### config.mk
export PLATFORM = asap7
export DESIGN_NAME = codec_frame_driver
export DESIGN_NICKNAME = d
export VERILOG_FILES = /design/src/rtl/codec_frame_driver.sv
export SDC_FILE = /design/constraint.sdc
export NUM_CORES = 1
export LEC_CHECK = 0
export ABC_AREA = 1
export BUFFER_PORTS_ARGS = -buffer_cell BUFx2_ASAP7_75t_R
export CAP_MARGIN = 25
export CORE_ASPECT_RATIO = 0.75
export CORE_UTILIZATION = 39
export CORNER = TC
export DETAILED_ROUTE_END_ITERATION = 10
export PLACE_DENSITY = 0.61
export SLEW_MARGIN = 5
export SYNTH_ARGS = -nofsm -noshare
export SYNTH_HDL_FRONTEND = slang
export SYNTH_SLANG_ARGS = --single-unit
### constraint.sdc
# times in ps, capacitances in fF
create_clock -name clk -period 400 [get_ports clk]
set_clock_uncertainty 20 [all_clocks]
set_input_delay 80 -clock clk [delete_from_list [all_inputs] [get_ports clk]]
set_output_delay 80 -clock clk [all_outputs]
set_load 0.5 [all_outputs]
### src/rtl/codec_frame_driver.sv
// Codec-side frame driver: paces the music player with new_frame and serializes the returned
// mono sample MSB-first into a 32-bit stereo frame (bit clock, L/R sync, data).
module codec_frame_driver #(
   parameter int CLKS_PER_HALF_BIT = 32,
   parameter int CNT_WIDTH         = 16
) (
   input  logic                  clk,
   input  logic                  reset,
   input  logic signed [15:0]    sample_in,
   input  logic                  mute,
   output logic                  new_frame,
   output logic                  bit_clk_out,
   output logic                  sync_out,
   output logic                  sdata_out,
   output logic [CNT_WIDTH-1:0]  frame_count
);

   localparam int HW = (CLKS_PER_HALF_BIT > 1) ? $clog2(CLKS_PER_HALF_BIT) : 1;
   localparam logic [HW-1:0] HALF_LAST = HW'(CLKS_PER_HALF_BIT - 1);

   logic [HW-1:0] half_cnt;
   logic          phase;
   logic [4:0]    bit_idx;
   logic [31:0]   shreg;

   logic half_end;
   logic bit_end;
   logic frame_end;

   assign half_end  = (half_cnt == HALF_LAST);
   assign bit_end   = half_end && phase;
   assign frame_end = bit_end && (bit_idx == 5'd31);

   always_ff @(posedge clk) begin
      if (reset) begin
         half_cnt    <= '0;
         phase       <= 1'b0;
         bit_idx     <= '0;
         shreg       <= '0;
         new_frame   <= 1'b0;
         frame_count <= '0;
      end else begin
         new_frame <= frame_end;
         if (half_end) begin
            half_cnt <= '0;
            phase    <= ~phase;
         end else begin
            half_cnt <= half_cnt + HW'(1);
         end
         // Loads and shifts happen as bit_clk falls, so data is stable across the rising edge
         if (frame_end) begin
            bit_idx     <= '0;
            shreg       <= mute ? 32'h0 : {sample_in, sample_in};
            frame_count <= frame_count + CNT_WIDTH'(1);
         end else if (bit_end) begin
            bit_idx <= bit_idx + 5'd1;
            shreg   <= {shreg[30:0], 1'b0};
         end
      end
   end

   assign bit_clk_out = phase;
   assign sync_out    = bit_idx[4];
   assign sdata_out   = shreg[31];

endmodule
==> results_dict.tcl, run 1 <==
set metrics [dict create \
    status "completed" \
    power.density_nw_per_um2 5838 \
    postCtsSetupBuffers 0 \
    grt_pass1_vias 3072 \
    crit_end "shreg[31]" \
    p_clk_share_pct 39.0 \
    drc 0 \
    diodes 0 \
    die_w_um 15.11 \
    timing.rr.start "half_cnt[0]" \
    routed-wl-m3_um 347 \
    relSlewSlack_pct 54.48 \
    grt_usage_pct 5.829 \
    synth_fp_nets 432 \
    port_buffers 38 \
    rsz0062_at_grt "no" \
    syn_to_final_growth_pct 9.015 \
    post_cts_resized 0 \
    start_kind "register" \
    final_hold_viol_count 0 \
    grt-busiest-layer "M2" \
    hold_class "reg2reg" \
    drive_above_1_share_pct 21.51 \
    critPathArrivalTime_ps 345 \
    stdcell_count 523 \
    synth_top_area_share_pct 34.78 \
    wl_per_cell_um 1.484 \
    ys_warn_count 1 \
    io_pins 39 \
    worst_pin_slew_ps 145.7 \
    htreeDepth 3 \
    netlist_area_um2 50.30 \
    timing.setup.tns_ps 0 \
    wl_um 776 \
    fmax_mhz 3142 \
    num_rows 36 \
    seq_area_frac_synth_pct 34.78 \
    combPwrFrac_pct 5.3 \
    cts_tree "done" \
    grt_max_degree 48 \
    r2r_slack_ps 82 \
    grt_pass1_wl_mm 1.345 \
    p_leak_nw 48.19 \
    fin_crit_ps 318.3 \
    grt_use_m2_pct 13.51 \
    use_m3_pct 10.72 \
    grt_overflow 0 \
    crit_fanout 35 \
    cts_root_buffer "BUFx4" \
    core_area_um2 127.0 \
    crit_required_ps 426 \
    synth_cell_types 24 \
    synth_top_area_cell "DFFHQNx1" \
    globalplace.congestion 0.5197 \
    end_kind "register" \
    synth_area_leaders "DFFHQNx1, AOI21x1, NOR2x1" \
    timing.rr.end "shreg[31]" \
    grt_util_m4_pct 2.610 \
    nets 467 \
    ys_ff_latch 60 \
    synth_area_per_cell_um2 0.1218 \
    num_vias 3070 \
    netlist_instances 413 \
    max_cap_viol_count 0 \
    switching_power_uw 73.31 \
    cts-buffers-inserted 9 \
    slew_viol_final 0 \
    setup_viol 0 \
    start_util_pct 39.60 \
    holdBufCountCts 0 \
    post-route-period-util_pct 79.56 \
    nFillCells 691 \
    power_frac_seq_pct 55.7 \
    path_clk_slew_ps 20 \
    dieArea_um2 178.9 \
    p_int_uw 246.8 \
    m2Wirelength_um 355 \
    cts_sinks 60 \
    ir_drop_uv 2112 \
    clockBufferDepth 2 \
    crit_start "half_cnt[0]" \
    initialDrtViolationCount 24 \
    insertion_delay_ps 61 \
    die_h_um 11.84 \
    antenna_left 0 \
    crit_type "reg2reg" \
    reg2regPathDepth 7 \
    place_hpwl_um 552.4 \
    switching_share_pct 22.90 \
    placedCellCount 509 \
    firstDrtPassIters 3 \
    via_per_inst 5.870 \
    m4RoutedLength_um 48 \
]
## cell type report
type | count | area, µm² | area share (%)
inverters | 80 | 3.572 | 6.514
well taps | 72 | 2.100 | 3.829
repair buffers | 42 | 3.178 | 5.796
flip-flops and latches | 60 | 17.50 | 31.91
multi-input cells | 255 | 26.99 | 49.22
clock buffers | 13 | 1.429 | 2.606
clock inverters | 1 | 0.07290 | 0.1329
## synth_stat cells
cell	instances
NAND3x1	2
AND3x4	1
BUFx6f	7
OR2x2	1
BUFx4f	1
DFFHQNx1	60
OAI21x1	8
NOR2x2	3
OR4x1	2
NOR3x2	1
INVx6	1
NOR2x1	85
BUFx12f	2
XOR2x2	5
AOI21x1	79
BUFx2	8
NAND2x2	16
NAND2x1	19
AO21x1	10
OA21x2	6
AND3x1	9
AOI211x1	1
INVx1	79
AND2x2	7
## per-layer routing
metal  share of wire [%]  vias to the layer above
M7                     0                        -
M6                     0                        0
M5                   3.4                        0
M4                   6.2                       34
M3                    45                       92
M2                    46                     1611
M1                     -                     1333
## how the worst min path moves through the flow
stage	from	to	cells past startpoint
3_5_place_dp	bit_idx[1]	bit_idx[1]	1
5_1_grt	sample_in[6]	shreg[22]	5
6_report	bit_idx[1]	bit_idx[1]	1
3_3_place_gp	bit_idx[1]	bit_idx[1]	1
2_1_floorplan	bit_idx[1]	bit_idx[1]	1
4_1_cts	sample_in[6]	shreg[22]	5
## worst max-delay path: stages (launching register included)
cell	delay (ps)
DFFHQNx1	67
NOR2x2	23
NAND2x2	25
NOR3x2	25
BUFx3	64
NOR2x1	28
AOI21x1	15
AOI21x1	16
## cells by family (layout without fill, tap and decap cells)
group                  Yosys count  in the layout  synth area share, %
AND/OR/NAND/NOR                146            146                28.58
flip-flops                      60             60                34.78
buffers and inverters           98            136                11.57
AO/OA/AOI/OAI                  104            104                23.48
XOR/XNOR                         5              5                1.594
## placed cells by master (no fill, tap or decap), types with 7 or more instances in the layout
master    synthesis  routed
OAI21x1           8       8
NOR2x1           85      85
DFFHQNx1         60      60
AOI21x1          79      79
AND2x2            7       7
AND3x1            9       9
AO21x1           10      10
NAND2x2          16      16
INVx1            79      79
NAND2x1          19      19
BUFx4             0       9
BUFx2             8      39
## flip-flops by register name (all words and copies together), names as in the netlist
name	count
bit_clk_out	1
half_cnt	5
frame_count	16
shreg	32
bit_idx	5
new_frame	1
## metrics by stage
stage	power (mW)	instance area [µm²]	setup WS [ps]	hold slack, ps	util [%]
2_1_floorplan	0.1991	50.30	133.6	37.51	-
3_3_place_gp	0.2026	53.33	94.99	39.52	41.99
3_5_place_dp	0.2027	53.33	91.56	40.23	41.99
4_1_cts	0.3233	54.84	88.52	39.37	43.17
5_1_grt	0.3301	54.84	74.54	39.11	43.17
6_report	0.3201	54.84	81.74	39.69	43.17
## power by group through the flow
stage / Combinational, mW / Clock, mW / Sequential (mW)
floorplan: 0.0136 / 0 / 0.185
global placement: 0.0171 / 0 / 0.185
detailed placement: 0.0172 / 0 / 0.185
CTS: 0.0173 / 0.128 / 0.178
global route: 0.0181 / 0.134 / 0.178
finish: 0.0170 / 0.125 / 0.178
Power figures use the tool's default switching activity.
==> run 2, diff against run 1 <==
--- a/config.mk
+++ b/config.mk
@@ -5,14 +5,14 @@
 export SDC_FILE = /design/constraint.sdc
 export NUM_CORES = 1
 export LEC_CHECK = 0
-export ABC_AREA = 1
+export ABC_AREA = 0
 export BUFFER_PORTS_ARGS = -buffer_cell BUFx2_ASAP7_75t_R
 export CAP_MARGIN = 25
 export CORE_ASPECT_RATIO = 0.75
 export CORE_UTILIZATION = 39
 export CORNER = TC
 export DETAILED_ROUTE_END_ITERATION = 10
-export PLACE_DENSITY = 0.61
+export PLACE_DENSITY = 0.62
 export SLEW_MARGIN = 5
 export SYNTH_ARGS = -nofsm -noshare
 export SYNTH_HDL_FRONTEND = slang
==> constraint.sdc (replaced) <==
# times in ps, capacitances in fF
create_clock -name clk -period 328 [get_ports clk]
set_clock_uncertainty 20 [all_clocks]
set_input_delay 65.6 -clock clk [delete_from_list [all_inputs] [get_ports clk]]
set_output_delay 65.6 -clock clk [all_outputs]
set_load 0.5 [all_outputs]
==> results_dict.tcl, run 2 <==
set metrics [dict create \
    drive_above_1_share_pct 41.54 \
    grt_overflow 0 \
    placedCellCount 385 \
    grt_pass1_wl_mm 1.166 \
    globalplace.congestion 0.5209 \
    num_vias 2771 \
    critPathArrivalTime_ps 341 \
    ys_async_sr_fraction_pct 0 \
    postCtsSetupBuffers 0 \
    hold_slack_ps 14.75 \
    most-common-layout-cells "DFFHQNx1, INVx1, BUFx2" \
    grt_pass1_vias 2613 \
    synth_area_leaders "DFFHQNx1, OA222x2, NOR2x1" \
    crit_fanout 7 \
    post-route-util_pct 46.76 \
    via_per_inst 6.910 \
    netlist_area_um2 40.40 \
    hold_class "in2reg" \
    power.density_nw_per_um2 9182 \
    synth_cell_types 30 \
    num_rows 32 \
    ys_ff_latch 60 \
    ir_drop_uv 3674 \
    wl_per_cell_um 1.768 \
    crit_path_cell_trace "OR5x1 -> BUFx3 -> OR5x1 -> XOR2x2 -> AND2x2" \
    worstHoldStart "mute" \
    grt_max_degree 41 \
    synth_top_area_share_pct 43.31 \
    seq_area_frac_synth_pct 43.31 \
    crit_required_ps 357 \
    stdcell_area_um2 47.34 \
    diodes 0 \
    synth_common_cells "DFFHQNx1, INVx1, OA222x2" \
    dieArea_um2 148.7 \
    stdcell_count 401 \
    cp_slowest_cell "OR5x1" \
    ys_warn_count 1 \
    relSlewSlack_pct 49.99 \
    clockBufferDepth 2 \
    setup_viol 0 \
    largest_register_ffs 32 \
    drc 0 \
    fin_crit_ps 312.1 \
    dp_slack_ps 17.59 \
    firstDrtPassIters 3 \
    rsz0062_at_grt "no" \
    final_hold_viol_count 0 \
    end_kind "register" \
    fmax_mhz 3204 \
    timing.rr.start "half_cnt[3]" \
    synth_top_area_cell "DFFHQNx1" \
    port_buffers 38 \
    wl_um 709 \
    synth_area_per_cell_um2 0.1423 \
    die_w_um 13.75 \
    antenna_left 0 \
    insertion_delay_ps 62 \
    path_common_cell "OR5x1" \
    cp_top_family "simple AND/OR/NAND/NOR gates" \
    io_pins 39 \
    nets 351 \
    reg2regPathDepth 5 \
    synth_flop_cell "DFFHQNx1" \
    syn_to_final_growth_pct 17.18 \
    netlist_instances 284 \
    place_hpwl_um 490 \
    fin_total_pwr_uw 434.7 \
    core_area_um2 101.2 \
    path_clk_slew_ps 20 \
    hold_depth 3 \
    post-route-period-util_pct 95.15 \
    start_util_pct 39.90 \
    crit_buf_inv 1 \
    layout_setup_ws_ps 15.92 \
    cts_tree "done" \
    start_kind "register" \
    crit_type "reg2reg" \
    cts-buffers-inserted 9 \
    cts_root_buffer "BUFx4" \
    post_cts_resized 0 \
    r2r_slack_ps 16 \
    max_cap_viol_count 0 \
    worst_pin_slew_ps 160.0 \
    reg_top3 "shreg: 32 flops, frame_count: 16 flops" \
    synth_fp_nets 303 \
    status "completed" \
    p_leak_nw 44.60 \
    die_h_um 10.81 \
    slew_viol_final 0 \
    cpPeakStageDelay_ps 73 \
    cts_sinks 60 \
    hold_end "shreg[9]" \
    yosysMostFrequentCell "DFFHQNx1" \
    grt_usage_pct 6.111 \
    timing.setup.tns_ps 0 \
    initialDrtViolationCount 113 \
    top_register "shreg" \
    holdBufCountCts 0 \
    final_common_cell "DFFHQNx1" \
    htreeDepth 3 \
    placed_cell_area_um2 45.20 \
    timing.rr.end "bit_idx[3]" \
]
[run 2: cell types whose count changed in the layout (fill, tap and decap cells not counted), moves of 11 or more]
cell,change
NAND2x2,-16
NOR2x1,-62
NAND2x1,-11
OR3x1,+13
OA222x2,+26
BUFx3,+12
INVx1,-36
AOI21x1,-77
[run 2: worst reg2reg max path, stage delays in order (launching register included)]
cell and delay, ps:
DFFHQNx1 55, OR5x1 73, BUFx3 36, OR5x1 59, XOR2x2 39, AND2x2 19
[run 2: metal layers]
layer | wire [µm] | global-route usage, % | up-vias
M4 | 48 | 3.005 | 35
M7 | 0 | 0 | -
M1 | - | - | 1110
M3 | 310 | 11.11 | 116
M5 | 34 | 2.164 | 0
M2 | 316 | 13.68 | 1510
M6 | 0 | 0 | 0
[run 2: report_power, final]
part,internal [mW],switching (mW),leakage (nW)
clock network,0.120,0.0796,2.82
logic,0.00771,0.0104,28.6
registers,0.217,0.000425,13.1
[run 2: cells by family (layout without fill, tap and decap cells)]
logic type / Yosys count / count (layout) / synth area share [%]
AND/OR/NAND/NOR: 97 / 97 / 24.18
buffers and inverters: 63 / 116 / 8.950
flip-flops: 60 / 60 / 43.31
AO/OA/AOI/OAI: 59 / 59 / 21.58
XOR/XNOR: 5 / 5 / 1.985
[run 2: area by class of cell]
type / instances / area (µm²)
clock buffers: 15 / 2.070
clock inverters: 1 / 0.07290
fillers: 508 / 53.90
inverters: 43 / 1.881
multi-input cells: 161 / 19.29
flip-flops and latches: 60 / 17.50
well taps: 64 / 1.866
repair buffers: 57 / 4.666
[run 2: worst max path at each step]
stage / to / slack (ps) / from / cells after the start
final: bit_idx[3] / 16 / half_cnt[3] / 5
after global placement: bit_idx[3] / 20 / half_cnt[3] / 5
after CTS: bit_idx[3] / 18 / half_cnt[3] / 5
after floorplan: shreg[10] / 22 / bit_idx[3] / 6
after global routing: bit_idx[3] / 11 / half_cnt[3] / 5
after detailed placement: bit_idx[3] / 18 / half_cnt[3] / 5
==> run 3, diff against run 2 <==
--- a/config.mk
+++ b/config.mk
@@ -13,6 +13,7 @@
 export CORNER = TC
 export DETAILED_ROUTE_END_ITERATION = 10
 export PLACE_DENSITY = 0.62
+export REMOVE_ABC_BUFFERS = 1
 export SLEW_MARGIN = 5
 export SYNTH_ARGS = -nofsm -noshare
 export SYNTH_HDL_FRONTEND = slang
==> results_dict.tcl, run 3 (synthesis results as in run 2) <==
set metrics [dict create \
    status "completed" \
    globalplace.congestion 0.5135 \
    cp_slowest_cell "OR5x1" \
    rsz0062_at_grt "no" \
    most-common-layout-cells "DFFHQNx1, INVx1, BUFx2" \
    crit_path_cell_trace "OR5x1 -> BUFx3 -> OR5x1 -> XOR2x2 -> AND2x2" \
    core_area_um2 101.2 \
    power_frac_seq_pct 53.3 \
    diodes 0 \
    wl_um 705 \
    p_clk_share_pct 42.4 \
    cts_sinks 60 \
    ir_drop_uv 2091 \
    reg_top3 "shreg: 32 flops, frame_count: 16 flops" \
    die_w_um 13.75 \
    crit_fanout 7 \
    stdcell_area_um2 46.79 \
    nFillCells 530 \
    combPwrFrac_pct 4.3 \
    slew_viol_final 0 \
    max_cap_viol_count 0 \
    cts_root_buffer "BUFx4" \
    power.density_nw_per_um2 8718 \
    p_int_uw 317.6 \
    grt_overflow 0 \
    critPathArrivalTime_ps 341 \
    post-route-period-util_pct 94.78 \
    cpPeakStageDelay_ps 66 \
    final_hold_viol_count 0 \
    path_common_cell "OR5x1" \
    dieArea_um2 148.7 \
    io_pins 39 \
    switching_power_uw 90.30 \
    grt_pass1_vias 2599 \
    via_per_inst 6.852 \
    setup_viol 0 \
    antenna_left 0 \
    fmax_mhz 3217 \
    end_kind "register" \
    post-route-util_pct 46.21 \
    firstDrtPassIters 3 \
    insertion_delay_ps 61 \
    worst_pin_slew_ps 133.5 \
    cts_tree "done" \
    num_rows 32 \
    grt_max_degree 41 \
    path_clk_slew_ps 20 \
    nets 349 \
    drive_above_1_share_pct 41.19 \
    relSlewSlack_pct 58.30 \
    clockBufferDepth 2 \
    switching_share_pct 22.14 \
    placed_cell_area_um2 44.96 \
    post_cts_resized 0 \
    crit_required_ps 358 \
    grt_pass1_wl_mm 1.167 \
    hold_class "in2reg" \
    wl_per_cell_um 1.767 \
    crit_type "reg2reg" \
    num_vias 2734 \
    hold_slack_ps 15.30 \
    postCtsSetupBuffers 0 \
    holdBufCountCts 0 \
    largest_register_ffs 32 \
    drc 0 \
    syn_to_final_growth_pct 15.81 \
    cts-buffers-inserted 9 \
    p_leak_nw 43.44 \
    port_buffers 38 \
    place_hpwl_um 486.1 \
    start_util_pct 39.90 \
    initialDrtViolationCount 73 \
    grt_usage_pct 6.153 \
    top_register "shreg" \
    start_kind "register" \
    die_h_um 10.81 \
    htreeDepth 3 \
    fin_total_pwr_uw 407.9 \
    final_common_cell "DFFHQNx1" \
    fin_crit_ps 310.9 \
]
[run 3: changes by cell type in the layout (fill, tap and decap cells not counted), sizes merged]
cell,change
INV,+1
BUF,-3
[run 3: worst max-delay path: cells and delay by family (launching register included)]
kind                   cells  cell delay (ps)
XOR/XNOR                   1               39
AND/OR/NAND/NOR            3              144
buffers and inverters      1               35
flip-flops                 1               62
[run 3: stage by stage]
| stage | setup WS (ps) | setup TNS [ps] | instances |
|---|---|---|---|
| floorplan | -29.03 | -775.8 | 264 |
| finish | 17.12 | 0 | 399 |
| global placement | 21.99 | 0 | 383 |
| detailed placement | 16.23 | 0 | 383 |
| global route | 10.99 | 0 | 399 |
| CTS | 17.90 | 0 | 399 |
[run 3: power by group through the flow]
stage	Sequential, mW	Clock (mW)	Combinational [mW]
floorplan	0.227	0	0.00619
global placement	0.226	0	0.0177
detailed placement	0.226	0	0.0177
CTS	0.217	0.176	0.0178
global route	0.217	0.181	0.0185
finish	0.217	0.173	0.0176
[run 3: path summary, 6_finish.rpt]
path         depth (start not counted)      startpoint  slack [ps]             end
max                                  5     half_cnt[2]          17      bit_idx[3]
min                                  3            mute          15        shreg[9]
max reg2reg                          5     half_cnt[2]          17      bit_idx[3]
min reg2reg                          1  frame_count[6]          37  frame_count[6]
[run 3: per-layer routing]
| layer | global-route usage [%] | wire length, µm |
|---|---|---|
| M4 | 2.267 | 39 |
| M3 | 10.51 | 304 |
| M2 | 14.62 | 325 |
| M6 | 0 | 0 |
| M5 | 2.895 | 36 |
| M7 | 0 | 0 |
[run 3: cell type report]
cell class              instances  area (µm²)  share of cell area, %
inverters                      43       1.881                  4.020
well taps                      64       1.866                  3.989
repair buffers                 55       4.432                  9.473
clock buffers                  14       1.677                  3.584
multi-input cells             161       19.29                  41.23
flip-flops and latches         60       17.50                  37.39
clock inverters                 2      0.1458                 0.3116
